File: config.mk
export PLATFORM = ihp-sg13g2
export DESIGN_NAME = sos_ctrl_module
export DESIGN_NICKNAME = d
export VERILOG_FILES = /design/src/rtl/sos_ctrl_module.sv
export SDC_FILE = /design/constraint.sdc
export NUM_CORES = 1
export LEC_CHECK = 0
export ABC_CLOCK_PERIOD_IN_PS = 3700
export BUFFER_PORTS_ARGS = -buffer_cell sg13g2_buf_2
export CAP_MARGIN = 20
export CORE_MARGIN = 25
export CORE_UTILIZATION = 58
export CTS_CLUSTER_DIAMETER = 40
export CTS_CLUSTER_SIZE = 6
export DETAILED_ROUTE_END_ITERATION = 8
export MAX_ROUTING_LAYER = Metal4
export PLACE_DENSITY = 0.79
export SKIP_LAST_GASP = 1
export SYNTH_ARGS = -nofsm -noshare
export SYNTH_HDL_FRONTEND = slang
export SYNTH_SLANG_ARGS = --single-unit
File: constraint.sdc
create_clock -name CLK -period 3.7 [get_ports CLK]
set_input_delay 1.11 -clock CLK [delete_from_list [all_inputs] [get_ports CLK]]
set_output_delay 1.11 -clock CLK [all_outputs]
set_load 0.01 [all_outputs]
File: src/rtl/sos_ctrl_module.sv
// Morse "SOS" buzzer sequencer timed from a 1 ms tick derived from CLK.
// Define SOS_REPEAT_EN to loop the word (with a WORD_MS gap) until Stop_Sig.
module sos_ctrl_module #(
    parameter logic [15:0] T1MS    = 16'd49_999,
    parameter logic [9:0]  DOT_MS  = 10'd100,
    parameter logic [9:0]  DASH_MS = 10'd300,
    parameter logic [9:0]  GAP_MS  = 10'd100,
    parameter logic [9:0]  LGAP_MS = 10'd300,
    parameter logic [9:0]  WORD_MS = 10'd700
) (
    input  logic CLK,
    input  logic RST,
    input  logic Start_Sig,
    input  logic Stop_Sig,
    output logic Pin_Out,
    output logic Busy_Sig,
    output logic Done_Sig
);

    localparam int unsigned TICK_W = 16;
    localparam int unsigned MS_W   = 10;
    localparam int unsigned IDX_W  = 4;
    localparam logic [IDX_W-1:0] LAST_IDX = IDX_W'(8);

`ifdef SOS_REPEAT_EN
    typedef enum logic [1:0] {S_IDLE, S_TONE, S_GAP, S_WGAP} state_t;
`else
    typedef enum logic [1:0] {S_IDLE, S_TONE, S_GAP, S_DONE} state_t;
`endif

    state_t            state;
    logic [TICK_W-1:0] Count1;
    logic [MS_W-1:0]   Count_MS;
    logic [IDX_W-1:0]  idx;

    logic              ms_tick_c;
    logic              is_dash_c;
    logic [MS_W-1:0]   phase_len_c;
    logic              phase_end_c;
    logic [TICK_W-1:0] count1_nxt_c;
    logic [MS_W-1:0]   count_ms_nxt_c;

    // Length of the current phase and the free-running tick advance
    always_comb begin
        ms_tick_c   = (Count1 == T1MS);
        is_dash_c   = (idx >= IDX_W'(3)) && (idx <= IDX_W'(5));
        phase_len_c = WORD_MS;
        case (state)
            S_TONE:  phase_len_c = is_dash_c ? DASH_MS : DOT_MS;
            S_GAP:   phase_len_c = ((idx == IDX_W'(2)) || (idx == IDX_W'(5))) ? LGAP_MS : GAP_MS;
            default: phase_len_c = WORD_MS;
        endcase
        // Count_MS counts completed ms, so the last ms of a phase sees len-1
        phase_end_c    = ms_tick_c && (Count_MS == (phase_len_c - MS_W'(1)));
        count1_nxt_c   = ms_tick_c ? '0 : (Count1 + TICK_W'(1));
        count_ms_nxt_c = ms_tick_c ? (Count_MS + MS_W'(1)) : Count_MS;
    end

    always_ff @(posedge CLK or posedge RST) begin
        if (RST) begin
            state    <= S_IDLE;
            Count1   <= '0;
            Count_MS <= '0;
            idx      <= '0;
            Pin_Out  <= 1'b0;
            Busy_Sig <= 1'b0;
            Done_Sig <= 1'b0;
        end else begin
            Done_Sig <= 1'b0;
            if ((state != S_IDLE) && Stop_Sig) begin
                state    <= S_IDLE;
                Count1   <= '0;
                Count_MS <= '0;
                Pin_Out  <= 1'b0;
                Busy_Sig <= 1'b0;
            end else begin
                case (state)
                    S_IDLE: begin
                        Count1   <= '0;
                        Count_MS <= '0;
                        if (Start_Sig && !Stop_Sig) begin
                            state    <= S_TONE;
                            idx      <= '0;
                            Pin_Out  <= 1'b1;
                            Busy_Sig <= 1'b1;
                        end
                    end
                    S_TONE: begin
                        if (phase_end_c) begin
                            Count1   <= '0;
                            Count_MS <= '0;
                            Pin_Out  <= 1'b0;
                            if (idx == LAST_IDX) begin
                                Done_Sig <= 1'b1;
`ifdef SOS_REPEAT_EN
                                state    <= S_WGAP;
`else
                                state    <= S_DONE;
                                Busy_Sig <= 1'b0;
`endif
                            end else begin
                                state <= S_GAP;
                            end
                        end else begin
                            Count1   <= count1_nxt_c;
                            Count_MS <= count_ms_nxt_c;
                        end
                    end
                    S_GAP: begin
                        if (phase_end_c) begin
                            Count1   <= '0;
                            Count_MS <= '0;
                            idx      <= idx + IDX_W'(1);
                            Pin_Out  <= 1'b1;
                            state    <= S_TONE;
                        end else begin
                            Count1   <= count1_nxt_c;
                            Count_MS <= count_ms_nxt_c;
                        end
                    end
`ifdef SOS_REPEAT_EN
                    S_WGAP: begin
                        if (phase_end_c) begin
                            Count1   <= '0;
                            Count_MS <= '0;
                            idx      <= '0;
                            Pin_Out  <= 1'b1;
                            state    <= S_TONE;
                        end else begin
                            Count1   <= count1_nxt_c;
                            Count_MS <= count_ms_nxt_c;
                        end
                    end
`else
                    S_DONE: begin
                        Count1   <= '0;
                        Count_MS <= '0;
                        state    <= S_IDLE;
                    end
`endif
                    default: state <= S_IDLE;
                endcase
            end
        end
    end

endmodule

==> run summary, run 1 <==
Netlist cell types: 29
critical path arrival: 2.13 ns
clock transition at the registers of the reported paths: 0.04 ns
Die Width: 128 µm
startpoint of the worst hold path: Count1[0]
DRT Pass-1 Iters: 4
antenna diode count: 0
hold bufs inserted after CTS: 0
share of cells above drive strength 1: 6.81%
most common cell type on the critical path: sg13g2_nor2_1
detailed-route via count: 1579
share of Yosys cell area claimed by the top area cell type: 48.7%
Clock Sinks: 35
Detailed Route WL: 5.65 mm
Mapped Nets: 217
IO Pins: 7
area of the mapped netlist: 3520 µm²
Gate Count Post-Synth: 213
Power Total: 730 µW
max-cap viol count: 0
Max rail drop VDD: 4710 µV
number of synthesized register bits: 35
delay of the slowest cell on the worst path: 0.34 ns
area of the core region: 5840 µm²
endpoint of the worst-slack reg-to-reg timing path: Count_MS[6]
Worst R2R Start: Count1[0]
period utilization: 54.8%
antenna violations before repair: 0
HPWL Detailed: 4.16 mm
final period demand of the worst path: 2.03 ns
worst clock skew on the final layout: 0.00675 ns
vertical extent of the die: 128 µm
worst hold path type: flip-flop to flip-flop
number of DRC violations after detailed routing: 0
Setup Fix Bufs, Post-CTS: 0
sequential share of the synthesized area: 48.7%
setup repair after global routing missed its margin: false
maximum net fanout on the critical path: 8
number of instances on the worst hold path: 1
number of global-route vias before repair: 1534
worst-path cell chain: buf_2 > nor2_1 > o21ai_1 > and4_1 > nand4_1 > xor2_1 > nor2_1
slew of the pin with the lowest slew margin: 0.323 ns
critical path startpoint category: input pin
Clock Latency Late Sink: 0.23 ns
Layout Area Growth over Synthesis: 5.77%
data required time of the critical path: 3.80 ns
max-slew violation total from the final report: 0
number of warnings reported in the yosys synthesis log: 1
via density per instance: 6.72
leakage dissipation: 0.146 µW
Hold Violations, Final: 0
CTS tree: built
clock root buffer: sg13g2_buf_4
remaining antenna violation count: 0
Placed Cells: 221
global placement routability congestion: 0.569
master of the slowest instance on the critical path: sg13g2_and4_1
end point of the worst hold path: Count1[0]
setup violation total in the final timing report: 0
crit path kind: input pin to flip-flop
number of I/O port buffers: 6
Site Rows: 20
average detailed-routed wire length per instance: 24.0 µm
max-fanout violation count: 0
global router's overall resource usage: 7.10%
remaining global-route overflow: 0
depth of the CTS H-tree: 3
Die ar.: 16400 µm²
Num CTS Buffers: 9
first-iteration detailed-routing DRC count: 136
power per cell area: 196 nW/µm²
first-pass GRT wire length: 9.14 mm
Slew Limit Headroom: 87.1%
Worst R2R Setup Slack: 1.90 ns
cell types with the largest area share after synthesis: sg13g2_dfrbpq_1, sg13g2_nor2_1, sg13g2_xnor2_1, sg13g2_xor2_1, sg13g2_nand2_1
result of the run: finished, final reports clean
post-route non-filler standard cell count: 235
Synth area leader: sg13g2_dfrbpq_1
post-synthesis area per instance: 16.5 µm²
largest net degree at the start of global routing: 9
number of well-tap cells placed: 0
final net count: 236
number of instances resized during post-cts repair: 0
length in cells of the worst reg-to-reg path: 7
f_max: 493 MHz
Min Hold Slack: 0.324 ns
initial cell density of the core: 60.2%
Worst Setup End Kind: flip-flop
buffer depth of the longest clock path: 2
total negative slack for setup checks: 0 ns
==> area by class of cell <==
cell class              instances  area (µm²)
clock buffers                   9         131
inverters                       7        38.1
clock inverters                 5        27.2
flip-flops and latches         35        1710
repair buffers                 17         134
fillers                       302        2120
multi-input cells             162        1680
==> flip-flops by register name, indices dropped and copies added, names as in the netlist <==
| name | count |
|---|---|
| Done_Sig | 1 |
| Busy_Sig | 1 |
| Count_MS | 10 |
| Pin_Out | 1 |
| idx | 4 |
| Count1 | 16 |
| state | 2 |
==> cell families (layout without fill, tap and decap cells) <==
logic type	count (synthesis)	in the layout	share of synthesized area, %
xor gates and xnor gates	27	27	11.1
and+or+nand+nor	110	110	27.9
muxes	4	4	2.06
DFF	35	35	48.7
AOI/OAI and AO/OA	21	21	6.60
buffers and inverters	16	38	3.61
==> synth_stat cells <==
cell type,instances
sg13g2_nor2_1,36
sg13g2_a21oi_1,1
sg13g2_xnor2_1,15
sg13g2_or4_1,2
sg13g2_nand3_1,10
sg13g2_buf_8,1
sg13g2_nand2b_1,8
sg13g2_inv_1,7
sg13g2_buf_1,4
sg13g2_buf_2,4
sg13g2_or2_1,5
sg13g2_dfrbpq_1,35
sg13g2_a221oi_1,5
sg13g2_nand3b_1,1
sg13g2_or3_1,4
sg13g2_and4_1,3
sg13g2_o21ai_1,10
sg13g2_a22oi_1,2
sg13g2_nand4_1,7
sg13g2_a21o_1,3
sg13g2_nand2_1,16
sg13g2_and2_1,2
sg13g2_and4_2,1
sg13g2_mux2_1,4
sg13g2_xor2_1,12
sg13g2_nor4_1,3
sg13g2_and3_1,2
sg13g2_nor2b_1,8
sg13g2_nor3_1,2
==> metal layers <==
layer   GRT usage, %  vias to the layer above  routed length (µm)
Metal3          7.27                       64                2240
Metal1             -                      795                   -
Metal2          14.0                      720                3110
Metal4             0                        0                 305
Metal5             -                        -                   0
==> where the power goes <==
group | switching [µW] | total [µW] | internal (µW)
registers | 2.74 | 517 | 514
clock network | 90.1 | 183 | 93.0
logic | 18.1 | 29.4 | 11.2
total | 111 | 730 | 619
==> worst max-delay path: cells and delay by family <==
kind,cells,cell delay (ns)
simple gates,4,0.66
compound gates,1,0.17
xor+xnor,1,0.13
buf+inv,1,0.06
==> worst max path at each step <==
stage             start           to  depth (start not counted)
2_1_floorplan  Stop_Sig  Count_MS[6]                          9
4_1_cts        Stop_Sig  Count_MS[6]                          7
3_3_place_gp   Stop_Sig  Count_MS[6]                          7
3_5_place_dp   Stop_Sig  Count_MS[6]                          7
5_1_grt        Stop_Sig  Count_MS[9]                          7
6_report       Stop_Sig  Count_MS[6]                          7
==> cell usage in the layout (no fill, tap or decap), drive strengths merged, types with 3 or more instances in the layout <==
cell	Yosys	routed
nor4	3	3
nand2b	8	8
buf	9	26
xnor2	15	15
nand3	10	10
nand4	7	7
xor2	12	12
a21o	3	3
nor2b	8	8
inv	7	12
nor2	36	36
nand2	16	16
or3	4	4
o21ai	10	10
dfrbpq	35	35
or2	5	5
a221oi	5	5
mux2	4	4
and4	4	4
==> per-stage QoR <==
| stage | cell area (µm²) | worst slack (ns) | util (%) |
|---|---|---|---|
| 2_1_floorplan | 3520 | 1.53 | - |
| 3_3_place_gp | 3570 | 1.52 | 61.0 |
| 3_5_place_dp | 3570 | 1.47 | 61.0 |
| 4_1_cts | 3720 | 1.70 | 63.7 |
| 5_1_grt | 3720 | 1.63 | 63.7 |
| 6_report | 3720 | 1.67 | 63.7 |
No activity file was read; power rests on OpenSTA's default activity.
==> run 2, diff against run 1 <==
--- a/config.mk
+++ b/config.mk
@@ -5,7 +5,7 @@
 export SDC_FILE = /design/constraint.sdc
 export NUM_CORES = 1
 export LEC_CHECK = 0
-export ABC_CLOCK_PERIOD_IN_PS = 3700
+export ABC_CLOCK_PERIOD_IN_PS = 2070
 export BUFFER_PORTS_ARGS = -buffer_cell sg13g2_buf_2
 export CAP_MARGIN = 20
 export CORE_MARGIN = 25
==> constraint.sdc (replaced) <==
create_clock -name CLK -period 2.07 [get_ports CLK]
set_input_delay 0.621 -clock CLK [delete_from_list [all_inputs] [get_ports CLK]]
set_output_delay 0.621 -clock CLK [all_outputs]
set_load 0.01 [all_outputs]
==> run 2 against run 1 <==
  * Largest cell class unchanged
  * Utilization hardly changed
  * Wire length is 3.5% lower
  * Flip-flop and latch count stayed put
  * Count of clock-buffer cells in the layout stayed put
  * Design area hardly changed
  * Critical path type is now flip-flop to flip-flop
  * Clock skew is 0.0026 ns higher
  * Sequential power is 79% higher
  * Clock power is 80% higher
  * Global-route usage hardly changed
  * Final cell count stayed put
==> run summary, run 2 (synthesis gave the netlist of run 1 again) <==
critical path arrival: 1.70 ns
master of the slowest instance on the critical path: sg13g2_or3_1
antenna violations before repair: 0
vertical extent of the die: 128 µm
critical path startpoint category: flip-flop
Detailed Route WL: 5.46 mm
total routed wire length on the Metal2 layer: 2.97 mm
global placement routability congestion: 0.568
Layout Area Growth over Synthesis: 5.82%
average detailed-routed wire length per instance: 23.2 µm
max-cap viol count: 0
routed length on Metal4: 309 µm
area taken by multi-input logic gates: 1680 µm²
detailed-route via count: 1553
Worst Setup End Kind: flip-flop
crit path kind: flip-flop to flip-flop
switching share of power: 15.4%
setup repair after global routing missed its margin: false
leakage dissipation: 0.148 µW
via density per instance: 6.61
antenna diode count: 0
number of well-tap cells placed: 0
PnR worst setup slack: 0.474 ns
clock root buffer: sg13g2_buf_4
share of cells above drive strength 1: 7.23%
DRT Pass-1 Iters: 4
leading registers by flop count: Count1: 16 flops, Count_MS: 10 flops, idx: 4 flops
clock group share of total power: 25.2%
first-iteration detailed-routing DRC count: 108
period utilization: 77.1%
length in cells of the worst reg-to-reg path: 7
delay of the slowest cell on the worst path: 0.27 ns
total negative slack for setup checks: 0 ns
relative contribution of combinational cells to total power: 4.1%
setup violation total in the final timing report: 0
maximum net fanout on the critical path: 8
Site Rows: 20
WL Metal3: 2.18 mm
IO Pins: 7
number of flip-flops in the largest register: 16
Reg with most FFs: Count1
commonest cells after routing, fill and taps aside: sg13g2_nor2_1, sg13g2_dfrbpq_1, sg13g2_nand2_1, sg13g2_xnor2_1
number of I/O port buffers: 6
dpl ws: 0.473 ns
worst clock skew on the final layout: 0.00936 ns
Max rail drop VDD: 4110 µV
largest net degree at the start of global routing: 9
HPWL Detailed: 3.96 mm
result of the run: finished, final reports clean
final period demand of the worst path: 1.60 ns
data required time of the critical path: 2.18 ns
Die ar.: 16400 µm²
global router's overall resource usage: 7.09%
P_sw: 201 µW
number of instances resized during post-cts repair: 0
number of global-route vias before repair: 1555
sequential group share of total power: 70.7%
area of the core region: 5840 µm²
Clock Sinks: 35
first-pass GRT wire length: 9.35 mm
Setup Fix Bufs, Post-CTS: 0
final net count: 236
f_max: 627 MHz
Die Width: 128 µm
worst hold path type: flip-flop to flip-flop
depth of the CTS H-tree: 3
filler cell count: 291
Hold Violations, Final: 0
clock transition at the registers of the reported paths: 0.04 ns
buffer depth of the longest clock path: 2
Slew Limit Headroom: 90.7%
CTS tree: built
number of DRC violations after detailed routing: 0
Register Area: 1710 µm²
Num CTS Buffers: 9
remaining antenna violation count: 0
number of instances on the worst hold path: 1
Clock Latency Late Sink: 0.23 ns
remaining global-route overflow: 0
worst-path cell chain: and4_2 > nand4_1 > nor2_1 > nand3_1 > or3_1 > a221oi_1 > o21ai_1
leading cell type in the layout, fill and taps excluded: sg13g2_nor2_1
max-slew violation total from the final report: 0
max-fanout violation count: 0
hold bufs inserted after CTS: 0
initial cell density of the core: 60.2%
Max Used Layer: Metal4
power per cell area: 351 nW/µm²
slew of the pin with the lowest slew margin: 0.234 ns
Int Power: 1110 µW
run 2: changes by cell type in the layout (fill, tap and decap cells not counted):
cell          change
sg13g2_buf_2      +1
sg13g2_buf_1      -1
run 2: power by group through the flow:
stage	clock network (µW)	registers, µW	logic (µW)
after floorplan	0	935	35.4
final	329	924	53.5
after detailed placement	0	935	53.6
after global placement	0	935	51.7
after CTS	338	924	54.1
after global routing	374	924	59.3
run 2: metrics by stage:
| step | power (µW) | util [%] | instances | area, µm² | hold slack (ns) |
|---|---|---|---|---|---|
| final | 1310 | 63.8 | 235 | 3720 | 0.319 |
| after global routing | 1360 | 63.8 | 235 | 3720 | 0.347 |
| after CTS | 1320 | 63.8 | 235 | 3720 | 0.322 |
| after detailed placement | 989 | 61.1 | 221 | 3570 | 0.309 |
| after global placement | 986 | 61.1 | 221 | 3570 | 0.293 |
| after floorplan | 970 | - | 213 | 3520 | 0.281 |
run 2: final timing paths:
kind	endpoint	slack, ns	start
setup / recovery	idx[1]	0.47	Count1[0]
hold / removal	Count1[0]	0.32	Count1[0]
setup reg to reg	idx[1]	0.47	Count1[0]
hold reg to reg	Count1[0]	0.32	Count1[0]
max in group asynchronous	Count1[2]	0.84	RST
min in group asynchronous	Pin_Out	0.76	RST
run 2: final cells by class:
cell class / count / share of cell area, %
multi-input cells: 162 / 45.1
clock inverters: 5 / 0.731
flip-flops and latches: 35 / 46.0
inverters: 7 / 1.02
repair buffers: 17 / 3.65
clock buffers: 9 / 3.51
run 2: worst max-delay path: cells and delay by family, from the launching register on:
kind               cells  cell delay [ns]
AOI/OAI and AO/OA      2             0.27
DFF                    1             0.23
and+or+nand+nor        5             0.98
run 2: routing by layer:
metal | GRT usage (%) | vias up
Metal3 | 7.16 | 59
Metal1 | - | 790
Metal4 | 0.0579 | 0
Metal5 | - | -
Metal2 | 14.0 | 704
==> run 3, diff against run 2 <==
--- a/config.mk
+++ b/config.mk
@@ -5,7 +5,8 @@
 export SDC_FILE = /design/constraint.sdc
 export NUM_CORES = 1
 export LEC_CHECK = 0
-export ABC_CLOCK_PERIOD_IN_PS = 2070
+export ABC_AREA = 1
+export ABC_CLOCK_PERIOD_IN_PS = 1600
 export BUFFER_PORTS_ARGS = -buffer_cell sg13g2_buf_2
 export CAP_MARGIN = 20
 export CORE_MARGIN = 25
==> constraint.sdc (replaced) <==
create_clock -name CLK -period 1.6 [get_ports CLK]
set_input_delay 0.48 -clock CLK [delete_from_list [all_inputs] [get_ports CLK]]
set_output_delay 0.48 -clock CLK [all_outputs]
set_load 0.01 [all_outputs]
==> run 3 against run 2 <==
  * Clock power rose by 29%
  * Wire length decreased by 13%
  * Sequential share of layout area is 0.98 points higher
  * Non-clock buffer count is 5 higher
  * Global-route usage fell by 0.79 points
  * Critical endpoint is now Busy_Sig
  * Highest routed layer unchanged
==> run summary, run 3 <==
switching share of power: 24.5%
Site Rows: 19
number of flip-flops in the largest register: 16
number of global-route vias before repair: 1522
delay of the slowest cell on the worst path: 0.24 ns
area of the mapped netlist: 3330 µm²
total negative slack for setup checks: 0 ns
antenna violations before repair: 0
leading registers by flop count: Count1: 16 flops, Count_MS: 10 flops, idx: 4 flops
total routed wire length on the Metal2 layer: 2.64 mm
Clock Latency Late Sink: 0.22 ns
commonest cells after routing, fill and taps aside: sg13g2_nor2_1, sg13g2_inv_1, sg13g2_nand2_1, sg13g2_dfrbpq_1, sg13g2_nor3_1
Max Used Layer: Metal4
buffer depth of the longest clock path: 2
initial cell density of the core: 61.9%
worst hold path type: flip-flop to flip-flop
detailed-route via count: 1533
clock root buffer: sg13g2_buf_4
share of cells above drive strength 1: 9.96%
HPWL Detailed: 3.59 mm
critical path arrival: 1.56 ns
global placement routability congestion: 0.591
result of the run: finished, final reports clean
final period demand of the worst path: 1.45 ns
most common cell type on the critical path: sg13g2_nand2_1
Die ar.: 15800 µm²
crit path kind: flip-flop to flip-flop
clock transition at the registers of the reported paths: 0.04 ns
CTS tree: built
WL Metal3: 2.08 mm
max-cap viol count: 0
critical path startpoint category: flip-flop
power per cell area: 596 nW/µm²
DRT Pass-1 Iters: 4
routed length on Metal4: 47 µm
cell types with the largest area share after synthesis: sg13g2_dfrbpq_1, sg13g2_nor2_1, sg13g2_nand2_1, sg13g2_nor3_1, sg13g2_inv_1
Min Hold Slack: 0.285 ns
relative contribution of combinational cells to total power: 19.1%
max-slew violation total from the final report: 0
remaining global-route overflow: 0
worst clock skew on the final layout: 0.00387 ns
maximum net fanout on the critical path: 6
Detailed Route WL: 4.77 mm
average detailed-routed wire length per instance: 17.6 µm
final net count: 272
global router's overall resource usage: 6.30%
sequential group share of total power: 61.3%
first-pass GRT wire length: 8.14 mm
number of warnings reported in the yosys synthesis log: 1
number of I/O port buffers: 6
leading cell type in the layout, fill and taps excluded: sg13g2_nor2_1
sequential share of the synthesized area: 51.5%
number of well-tap cells placed: 0
master of the slowest instance on the critical path: sg13g2_dfrbpq_1
antenna diode count: 0
Mapped Nets: 242
predominant post-synthesis flop cell: sg13g2_dfrbpq_1
hold bufs inserted after CTS: 0
Max rail drop VDD: 4970 µV
synth cell count leaders: sg13g2_nor2_1, sg13g2_nand2_1, sg13g2_inv_1, sg13g2_dfrbpq_1, sg13g2_nor3_1
post-route non-filler standard cell count: 271
f_max: 691 MHz
via density per instance: 5.66
Synth area leader: sg13g2_dfrbpq_1
clock group share of total power: 19.5%
Gate Count Post-Synth: 238
remaining antenna violation count: 0
setup violation total in the final timing report: 0
first-iteration detailed-routing DRC count: 56
Slew Limit Headroom: 91.5%
Placed Cells: 254
Reg with most FFs: Count1
Netlist cell types: 20
setup repair after global routing missed its margin: false
slew of the pin with the lowest slew margin: 0.213 ns
vertical extent of the die: 126 µm
number of synthesized register bits: 35
max-fanout violation count: 0
share of Yosys cell area claimed by the top area cell type: 51.5%
data required time of the critical path: 1.71 ns
Int Power: 1640 µW
Num CTS Buffers: 9
period utilization: 90.4%
Die Width: 126 µm
number of DRC violations after detailed routing: 0
worst-path cell chain: inv_1 > nand2_1 > nand2_1 > o21ai_1 > nand2_1 > nor2_1 > nor2b_2 > nand2_2 > buf_1 > nand2_1 > nand2_1 > o21ai_1 > nand2_1
most repeated cell in the gate-level netlist after synthesis: sg13g2_nor2_1
IO Pins: 7
P_sw: 533 µW
leakage dissipation: 0.122 µW
Hold Violations, Final: 0
largest net degree at the start of global routing: 9
Worst Setup End Kind: flip-flop
area of the core region: 5380 µm²
post-synthesis area per instance: 14.0 µm²
Clock Sinks: 35
Layout Area Growth over Synthesis: 9.60%
depth of the CTS H-tree: 3
-- run 3: changes by cell type after synthesis, sizes merged, moves of 6 or more --
cell,delta
a21oi,+8
buf,-6
inv,+29
nand2,+23
nand2b,-6
nor2,+11
nor3,+23
xnor2,-14
xor2,-11
-- run 3: timing repair --
action,CTS,global route
resized for setup,0,3
setup buffers,0,3
setup endpoints to repair,0,9
-- run 3: layout make-up --
class,instances,area [µm²]
fill,276,1730
clock buffer,9,131
clock inverter,5,27.2
inverter,36,196
sequential,35,1710
timing repair buffer,22,176
multi-input combinational,164,1400
-- run 3: worst paths after layout --
check	start	end	slack (ns)	cells past startpoint
setup / recovery	state[1]	Busy_Sig	0.15	13
hold / removal	Count1[0]	Count1[0]	0.28	1
setup reg to reg	state[1]	Busy_Sig	0.15	13
hold reg to reg	Count1[0]	Count1[0]	0.28	1
max in group asynchronous	RST	Count_MS[2]	0.67	4
min in group asynchronous	RST	Pin_Out	0.47	2
-- run 3: cell families (layout without fill, tap and decap cells) --
group                  count (synthesis)  in the layout  synth area share [%]
XOR/XNOR                               2              2                 0.872
flip-flops                            35             35                  51.5
AO/OA/AOI/OAI                         23             23                  6.38
AND/OR/NAND/NOR                      139            139                  34.7
buffers and inverters                 39             72                  6.54
-- run 3: layer usage --
metal	vias up	global-route usage (%)
Metal1	851	-
Metal2	672	11.5
Metal3	10	7.12
Metal4	0	0
Metal5	-	-
-- run 3: critical path: cells and delay by family, from the launching register on --
| family | cells | cell delay (ns) |
|---|---|---|
| DFF | 1 | 0.24 |
| AOI/OAI and AO/OA | 2 | 0.21 |
| buffers and inverters | 2 | 0.16 |
| and+or+nand+nor | 9 | 0.71 |
-- run 3: power groups by stage --
stage | clock network [µW] | logic (µW) | registers (µW)
after detailed placement | 0 | 404 | 1350
after global routing | 485 | 474 | 1340
after global placement | 0 | 406 | 1340
after floorplan | 0 | 288 | 1340
after CTS | 439 | 407 | 1330
final | 425 | 416 | 1330
-- run 3: per-stage QoR --
step	utilization, %	area [µm²]	worst slack [ns]	power (µW)
detailed placement	64.3	3460	0.0998	1750
CTS	67.2	3620	0.0918	2180
finish	67.8	3650	0.153	2170
global placement	64.3	3460	0.143	1750
floorplan	-	3330	0.236	1630
global route	67.8	3650	0.00725	2300
